==> config.mk <==
export PLATFORM = asap7
export DESIGN_NAME = fetch_arb
export DESIGN_NICKNAME = d
export VERILOG_FILES = /design/src/rtl/cache_pkg.sv /design/src/rtl/fetch_arb_pick.sv /design/src/rtl/fetch_arb.sv
export SDC_FILE = /design/constraint.sdc
export NUM_CORES = 1
export LEC_CHECK = 0
export BUFFER_PORTS_ARGS = -buffer_cell BUFx2_ASAP7_75t_R
export CAP_MARGIN = 25
export CORE_MARGIN = 3
export CORE_UTILIZATION = 47
export CORNER = BC
export DETAILED_ROUTE_END_ITERATION = 10
export PLACE_DENSITY = 0.78
export SYNTH_ARGS = -nofsm -noshare
export SYNTH_HDL_FRONTEND = slang
export SYNTH_SLANG_ARGS = --single-unit
==> constraint.sdc <==
# times in ps, capacitances in fF
create_clock -name clk -period 222 [get_ports clk]
set_clock_uncertainty 20 [all_clocks]
set_input_delay 44.4 -clock clk [delete_from_list [all_inputs] [get_ports clk]]
set_output_delay 44.4 -clock clk [all_outputs]
set_load 5 [all_outputs]
==> src/rtl/cache_pkg.sv <==
// cache_pkg: shared types for the cache line-fetch path.
// Fetch commands, requester owner codes and arbiter FSM states.
package cache_pkg;

  typedef enum logic [1:0] {
    FETCH_WB   = 2'b00,
    FETCH_LINE = 2'b01
  } fetch_cmd_t;

  localparam logic OWN_RD = 1'b0;
  localparam logic OWN_WR = 1'b1;

  typedef enum logic [1:0] {
    IDLE      = 2'd0,
    ISSUE     = 2'd1,
    WAIT_DONE = 2'd2
  } fetch_arb_state_t;

endpackage

==> src/rtl/fetch_arb_pick.sv <==
// fetch_arb_pick: combinational winner select for the fetch arbiter.
// in: rd/wr request, last granted owner; out: any-request, winner.
module fetch_arb_pick
  import cache_pkg::*;
#(
  parameter int prio_mode = 0
) (
  input  logic i_rd_req,
  input  logic i_wr_req,
  input  logic i_last_grant,
  output logic o_valid,
  output logic o_owner
);

  always_comb begin
    o_valid = i_rd_req | i_wr_req;
    o_owner = OWN_RD;
    unique case (1'b1)
      (i_rd_req && i_wr_req): begin
        // tie: fixed mode favours rd, else the side not served last
        if (prio_mode == 1) o_owner = OWN_RD;
        else                o_owner = ~i_last_grant;
      end
      (!i_rd_req && i_wr_req): o_owner = OWN_WR;
      default:                 o_owner = OWN_RD;
    endcase
  end

endmodule

==> src/rtl/fetch_arb.sv <==
// fetch_arb: shares the line-fetch engine between the cache read and
// write controllers. Latches one command, forwards it to the engine,
// routes gnt/done back to the owner, counts completions per side.
// Ports: clk/rst_n; rd_fetch_*/wr_fetch_* requester sides;
// eng_* engine side; arb_busy/arb_owner status; *_fetch_cnt debug.
module fetch_arb
  import cache_pkg::*;
#(
  parameter int addr_width = 32,
  parameter int list_depth = 4,
  parameter int prio_mode  = 0,
  parameter int cnt_width  = 16,
  localparam int TW = $clog2(list_depth)
) (
  input  logic                  clk,
  input  logic                  rst_n,
  input  logic                  rd_fetch_req,
  input  logic [1:0]            rd_fetch_cmd,
  input  logic [TW-1:0]         rd_fetch_tag,
  input  logic [addr_width-1:0] rd_fetch_addr,
  output logic                  rd_fetch_gnt,
  output logic                  rd_fetch_done,
  input  logic                  wr_fetch_req,
  input  logic [1:0]            wr_fetch_cmd,
  input  logic [TW-1:0]         wr_fetch_tag,
  input  logic [addr_width-1:0] wr_fetch_addr,
  output logic                  wr_fetch_gnt,
  output logic                  wr_fetch_done,
  output logic                  eng_req,
  output logic [1:0]            eng_cmd,
  output logic [TW-1:0]         eng_tag,
  output logic [addr_width-1:0] eng_addr,
  input  logic                  eng_gnt,
  input  logic                  eng_done,
  output logic                  arb_busy,
  output logic                  arb_owner,
  output logic [cnt_width-1:0]  rd_fetch_cnt,
  output logic [cnt_width-1:0]  wr_fetch_cnt
);

  fetch_arb_state_t r_state;
  fetch_arb_state_t w_state_nxt;

  logic                  r_owner;
  logic                  r_last_grant;
  logic [1:0]            r_cmd;
  logic [TW-1:0]         r_tag;
  logic [addr_width-1:0] r_addr;
  logic [cnt_width-1:0]  r_rd_cnt;
  logic [cnt_width-1:0]  r_wr_cnt;

  logic                  w_pick_valid;
  logic                  w_pick_owner;
  logic                  w_latch;
  logic                  w_gnt;
  logic                  w_done;
  logic                  w_eng_req;
  logic [1:0]            w_sel_cmd;
  logic [TW-1:0]         w_sel_tag;
  logic [addr_width-1:0] w_sel_addr;
  logic                  w_owner_req;

  fetch_arb_pick #(
    .prio_mode (prio_mode)
  ) u_pick (
    .i_rd_req     (rd_fetch_req),
    .i_wr_req     (wr_fetch_req),
    .i_last_grant (r_last_grant),
    .o_valid      (w_pick_valid),
    .o_owner      (w_pick_owner)
  );

  always_comb begin
    if (w_pick_owner == OWN_WR) begin
      w_sel_cmd  = wr_fetch_cmd;
      w_sel_tag  = wr_fetch_tag;
      w_sel_addr = wr_fetch_addr;
    end else begin
      w_sel_cmd  = rd_fetch_cmd;
      w_sel_tag  = rd_fetch_tag;
      w_sel_addr = rd_fetch_addr;
    end
  end

  always_comb begin
    w_state_nxt = r_state;
    w_latch     = 1'b0;
    w_gnt       = 1'b0;
    w_done      = 1'b0;
    w_eng_req   = 1'b0;
    unique case (r_state)
      IDLE: begin
        if (w_pick_valid) begin
          w_latch     = 1'b1;
          w_state_nxt = ISSUE;
        end
      end
      ISSUE: begin
        w_eng_req = 1'b1;
        if (eng_gnt) begin
          w_gnt = 1'b1;
          // engine may finish in the accept cycle
          w_done = eng_done;
          w_state_nxt = eng_done ? IDLE : WAIT_DONE;
        end
      end
      WAIT_DONE: begin
        if (eng_done) begin
          w_done      = 1'b1;
          w_state_nxt = IDLE;
        end
      end
      default: w_state_nxt = IDLE;
    endcase
  end

  always_ff @(posedge clk or negedge rst_n) begin
    if (!rst_n) begin
      r_state      <= IDLE;
      r_owner      <= OWN_RD;
      r_last_grant <= OWN_WR;
      r_cmd        <= '0;
      r_tag        <= '0;
      r_addr       <= '0;
    end else begin
      r_state <= w_state_nxt;
      if (w_latch) begin
        r_owner <= w_pick_owner;
        r_cmd   <= w_sel_cmd;
        r_tag   <= w_sel_tag;
        r_addr  <= w_sel_addr;
      end
      if (w_gnt) r_last_grant <= r_owner;
    end
  end

  always_ff @(posedge clk or negedge rst_n) begin
    if (!rst_n) begin
      r_rd_cnt <= '0;
      r_wr_cnt <= '0;
    end else if (w_done) begin
      if (r_owner == OWN_RD) begin
        if (r_rd_cnt != '1) r_rd_cnt <= r_rd_cnt + cnt_width'(1);
      end else begin
        if (r_wr_cnt != '1) r_wr_cnt <= r_wr_cnt + cnt_width'(1);
      end
    end
  end

  assign rd_fetch_gnt  = w_gnt  & (r_owner == OWN_RD);
  assign wr_fetch_gnt  = w_gnt  & (r_owner == OWN_WR);
  assign rd_fetch_done = w_done & (r_owner == OWN_RD);
  assign wr_fetch_done = w_done & (r_owner == OWN_WR);

  assign eng_req   = w_eng_req;
  assign eng_cmd   = r_cmd;
  assign eng_tag   = r_tag;
  assign eng_addr  = r_addr;
  assign arb_busy  = (r_state != IDLE);
  assign arb_owner = r_owner;

  assign rd_fetch_cnt = r_rd_cnt;
  assign wr_fetch_cnt = r_wr_cnt;

  // the owner must keep its request up until the engine accepts
  assign w_owner_req = (r_owner == OWN_WR) ? wr_fetch_req : rd_fetch_req;

  a_req_held: assert property (
    @(posedge clk) disable iff (!rst_n)
    (r_state == ISSUE) |-> w_owner_req
  );

endmodule
---- After elaboration in Yosys (flattened, before gate mapping) ----
Cells that the tools add are included.
cells by class
  reduce and logical (&&, ||, !) cells .... 8
  equal/unequal tests ..................... 7
  add/sub/neg operators ................... 2
  multiply operators ...................... 0
  div/mod/pow operators ................... 0
  bitwise gates (word level) .............. 7
  muxes and demuxes ....................... 17
  magnitude comparators ................... 0
  shifts and indexed selects .............. 0
operator list
  cell                     count
  $add A16 B1 Y16 const B  2
  $mux W32                 1
  $ne A16 B16 Y1 const B   2
  $mux W2                  6
  $reduce_and A3 Y1        3
  $mux W1                  7
  $pmux W2 S3              1
  $and A1 B1 Y1            4
  $ne A2 B2 Y1 const B     2
  $pmux W1 S2              2
  $eq A2 B1 Y1 const B     1
  $eq A2 B2 Y1 const B     1
  $logic_and A1 B1 Y1      2
  $logic_not A2 Y1         1
  $ne A2 B1 Y1 const B     1
  $not A1 Y1               2
  $reduce_bool A2 Y1       1
  $logic_not A1 Y1         1
  $or A1 B1 Y1             1
storage, ports and cells
  bits in read-only memories .............. 0
  logic and storage cells ................. 49
  latch bits .............................. 0
  input port bits ......................... 78
  memory bits (writable) .................. 0
  register bits ........................... 72
  memories ................................ 0
  output and inout port bits .............. 75

---- Depth between registers and ports, before layout ----
  depth in word-level cells ............... 4
  mapped depth ............................ 7
  depth with buffers taken out ............ 6

---- Cells and area by module ----
From an unflattened synthesis, not the netlist that was laid out.
second synthesis, totals
  cell total of the unflattened synthesis .. 427
  area, all modules ....................... 58.087 µm²
modules (own cells, without submodules)
  module          area an instance (µm²)  sequential area each (µm²)  instances  cells an instance
  fetch_arb       57.824                  27.294                      1          424
  fetch_arb_pick  0.262                   0.000                       1          3

---- Worst setup path after synthesis ----
Ideal clock, no wire load.
  kind .................................... reg-to-reg
  start point ............................. reg r_rd_cnt[0] (netlist: rd_fetch_cnt[0])
  end point ............................... reg r_rd_cnt[14] (netlist: rd_fetch_cnt[14])
  cell stages (with the launch flop) ...... 7
  period minus slack after synthesis ...... 222.9 ps
  arrival time ............................ 187.3 ps
  library setup time ...................... 15.6 ps
  setup slack ............................. -0.9 ps
  data required time ...................... 186.4 ps
  path buffers ............................ 1
  cells stage by stage .................... DFFASRHQNx1 -> BUFx6f -> OR4x1 -> OR4x2 -> NOR3x2 -> OR4x2 -> XNOR2x1
on the way
  cells in the longest elaborated chain, start to end .. 2
  elaborated cells on any way between the ends .. 3
  classes of those cells .................. add/sub: 1; eq/ne: 1; reduce/logical: 1
ends and longest elaborated chain
  item                                                                     line              RTL
  start, declared                                                          fetch_arb.sv:49   logic [cnt_width-1:0] r_rd_cnt;
  start signal, assigned                                                   fetch_arb.sv:143  if (r_rd_cnt != '1) r_rd_cnt <= r_rd_cnt + cnt_width'(1);
  parallel branches: the longest is 2 deep, another holds $add A16 B1 Y16  --
Several ways; the timed one is not identified.
A chain may end at the register's enable or synchronous reset.

---- Worst setup path after layout ----
  start point ............................. reg r_state[1]
  end point ............................... out rd_fetch_gnt
on the way
  cells in the longest elaborated chain, start to end .. 3
ends and longest elaborated chain
  item                    line              RTL
  start, declared         fetch_arb.sv:41   fetch_arb_state_t r_state;
  start signal, assigned  fetch_arb.sv:126  r_state <= w_state_nxt;
  $eq A2 B1 Y1            fetch_arb.sv:91   unique case (r_state)
  $mux W1                 fetch_arb.sv:91
  $and A1 B1 Y1           fetch_arb.sv:150  assign rd_fetch_gnt = w_gnt & (r_owner == OWN_RD);
  end, declared           fetch_arb.sv:21   output logic rd_fetch_gnt,
Every way passes these cells.

==> results.py <==
metrics = {
    "route": {
        "via_per_inst": 5.93,
        "wl_per_cell_um": 2.00,
        "num_vias": 4547,
        "dr.first_iter.drc_count": 132,
        "drtPass1Iterations": 4,
        "totalWireLength_mm": 1.53,
        "drc_errors": 0,
        "ant_nets": 0,
    },
    "job": {
        "drv_cap": 0,
    },
    "timing": {
        "fin_crit_ps": 238,
        "fin_ws_ps": -16.1,
        "worst_slew_pin_slew_ps": 96.5,
        "hold_viol_final": 0,
        "rsz0062_at_grt": "true",
        "fin_tns_setup_ps": -57.3,
        "relSlewSlack_pct": 69.8,
        "slew_violations": 0,
        "period_share_pct": 107,
        "clock.fmax_mhz": 4200,
        "setup-violations-final": 4,
    },
    "worst_setup_path": {
        "critical_path.top_delay_family": "flip-flops",
        "slowest_stage": "DFFASRHQNx1",
        "r2r_start": "wr_fetch_cnt[14]",
        "crit_type": "register to output port",
        "cp_common_cell": "BUFx6f",
        "reg2reg_depth": 5,
        "critPathMaxStageDelay_ps": 56,
        "crit_buf_inv": 2,
        "cp.arrival_ps": 174,
        "critPathLaunchType": "register",
        "crit_chain": "AND3x4, BUFx6f, AND2x4, BUFx6f",
        "reg2reg_setup_slack_ps": 8,
        "rr_endpoint": "wr_fetch_cnt[2]",
        "cp.required_ps": 158,
        "endpoint_kind": "output port",
        "cp_max_fo": 4,
    },
    "power_and_ir_drop": {
        "power.clock.fraction_pct": 14.2,
        "sequentialPowerShare_pct": 31.9,
        "p_leak_nw": 43.2,
        "p_sw_share_pct": 42.4,
        "power.density_mw_per_mm2": 36100,
        "max-vdd-ir-drop_mv": 17.5,
        "power_frac_comb_pct": 53.8,
        "p_switching_mw": 1.22,
        "p_int_mw": 1.66,
    },
    "synth": {
        "ys_async_sr_fraction_pct": 100,
        "postSynthAreaPerCell_um2": 0.138,
        "synth.distinct_cells": 31,
        "ys_top_cells_by_count": "115 x INVx1, 72 x DFFASRHQNx1, 41 x AOI21x1, 38 x OA211x2, 37 x NAND2x1",
        "synth-seq-cells": 72,
        "synth_largest_area_cell": "DFFASRHQNx1",
        "ys.flop_type": "DFFASRHQNx1",
        "synth_top_area_share_pct": 47.0,
        "netlist_area_um2": 58.1,
        "ys_top_cells_by_area": "DFFASRHQNx1 47%, INVx1 8.7%, AOI21x1 8.2%, OA211x2 7.6%, NAND2x1 5.6%",
        "ys_warn_count": 1,
        "seq_area_frac_synth_pct": 47.0,
        "yosysMostFrequentCell": "INVx1",
        "syn_inst": 422,
    },
    "global_route": {
        "grt_pass1_vias": 4413,
        "grt_max_degree": 45,
        "grt_pass1_wl_mm": 2.38,
        "grt.overflow.total": 0,
        "grt_use_total_pct": 6.28,
    },
    "hold_path": {
        "min_path_cells": 4,
        "worstHoldPathType": "primary input to register",
        "whs_endpoint": "eng_addr[23]",
        "min_from": "wr_fetch_addr[23]",
    },
    "place": {
        "dp.cells": 744,
        "place_hpwl_mm": 1.31,
        "io_buffers": 152,
        "gp_congestion": 0.518,
        "dp_slack_ps": 10.4,
    },
    "finish": {
        "nets": 760,
        "syn_to_final_growth_pct": 37.6,
        "drive_gt1_share_pct": 42.4,
        "utilization_pct": 66.8,
        "fin_cells": 767,
        "fillers": 659,
        "insertedDiodeCount": 0,
    },
    "cts": {
        "clk_path_buf_depth": 2,
        "cts_tree": "built",
        "cts_root_buffer": "BUFx4",
        "htree_levels": 3,
        "numCtsBuffers": 9,
        "clock-sinks": 72,
        "clock_latency_ps": 46,
        "clk_pin_slew_worst_paths_ps": 17,
    },
    "floorplan": {
        "core_um2": 120,
        "dieWidth_um": 17.1,
        "die_area_um2": 293,
        "die_y_um": 17.1,
        "num_io_pins": 153,
        "initial_core_util_pct": 48.6,
        "rows": 40,
    },
    "status": {
        "failed_checks": "negative setup slack",
        "status": "complete, but fails checks",
    },
}
-- what timing repair did --
| action | 4_1_cts | 5_1_grt |
|---|---|---|
| resized for setup | 19 | 3 |
| pin swaps | 3 | 3 |
| setup buffers | 4 | 0 |
| setup endpoints to repair | 4 | 5 |
| hold endpoints to repair | 17 | 0 |
| hold buffers | 3 | 0 |
-- power groups by stage --
stage               Sequential, mW  Combinational (mW)  Clock (mW)
floorplan                    0.942                1.04           0
CTS                          0.921                1.57       0.415
finish                       0.920                1.55       0.410
global placement             0.927                1.53           0
detailed placement           0.932                1.54           0
global route                 0.934                1.63       0.431
-- layer usage --
| layer | wire, µm | global-route usage (%) | vias to the layer above |
|---|---|---|---|
| M7 | 0 | 0 | - |
| M6 | 0 | 0 | 0 |
| M5 | 165 | 4.31 | 0 |
| M4 | 216 | 4.00 | 104 |
| M3 | 703 | 11.9 | 280 |
| M2 | 449 | 10.9 | 2404 |
| M1 | - | - | 1759 |
-- tightest hold or removal path, stage by stage --
cell and delay [ps]:
BUFx2 10, INVx1 4, OA211x2 18, AOI21x1 5
-- kinds of logic after synthesis --
kind of cell / count (synthesis) / share of synthesized area (%)
xor+xnor: 22 / 6.45
other cells: 1 / 0.0753
simple gates: 100 / 16.6
compound gates: 94 / 18.7
flops: 72 / 47.0
buf+inv: 133 / 11.2
-- registers in the layout (all words and copies together), names as in the netlist --
| signal | flops |
|---|---|
| arb_owner | 1 |
| eng_addr | 32 |
| eng_cmd | 2 |
| eng_tag | 2 |
| r_last_grant | 1 |
| r_state | 2 |
| rd_fetch_cnt | 16 |
| wr_fetch_cnt | 16 |
-- how the worst max path moves through the flow --
stage / end / slack (ps) / cells past startpoint / startpoint
6_report: rd_fetch_gnt / -16 / 4 / r_state[1]
5_1_grt: rd_fetch_gnt / -22 / 5 / r_state[0]
4_1_cts: rd_fetch_gnt / -21 / 4 / r_state[1]
3_5_place_dp: rd_fetch_cnt[10] / 10 / 6 / eng_gnt
3_3_place_gp: rd_fetch_done / 12 / 5 / eng_gnt
2_1_floorplan: rd_fetch_cnt[14] / -0.6 / 6 / rd_fetch_cnt[0]
-- cells in the final DEF (no fill, tap or decap), types with 2 or more instances in the layout --
master / Yosys / layout
NAND2x1: 37 / 37
BUFx2: 16 / 152
OR2x2: 2 / 2
AOI21x1: 41 / 41
AND3x1: 6 / 5
BUFx3: 0 / 40
OR4x1: 8 / 8
OR3x1: 7 / 7
AND2x2: 11 / 9
OA211x2: 38 / 38
BUFx4: 0 / 9
OA21x2: 2 / 2
NOR2x1: 8 / 7
INVx1: 115 / 111
AND2x4: 0 / 2
OR3x2: 3 / 3
AND4x1: 3 / 3
INVx2: 0 / 4
NOR3x1: 2 / 2
DFFASRHQNx1: 72 / 72
AO21x1: 5 / 5
OR5x1: 3 / 3
BUFx12: 0 / 4
XNOR2x2: 7 / 7
BUFx6f: 2 / 6
OAI21x1: 6 / 6
XNOR2x1: 15 / 15
TIEHIx1: 1 / 72
OR4x2: 5 / 5
-- metrics by stage --
step                      power [mW]  hold slack, ps  instance area, µm²
after floorplan                 1.98           -1.39                61.2
after global placement          2.45            19.0                76.5
after detailed placement        2.47            19.3                76.5
after CTS                       2.91            1.97                79.8
after global routing            2.99            1.58                79.9
final                           2.88            2.90                79.9
-- final cells by class --
type | count | area (µm²) | share of cell area (%)
Timing Repair Buffer | 196 | 15.3 | 19.2
Sequential cell | 72 | 27.3 | 34.2
Inverter | 115 | 5.09 | 6.37
Clock buffer | 16 | 2.17 | 2.72
Multi-Input combinational cell | 216 | 24.5 | 30.7
Tap cell | 80 | 2.33 | 2.92
Tie cell | 72 | 3.15 | 3.94
No activity file was read; power rests on OpenSTA's default activity.
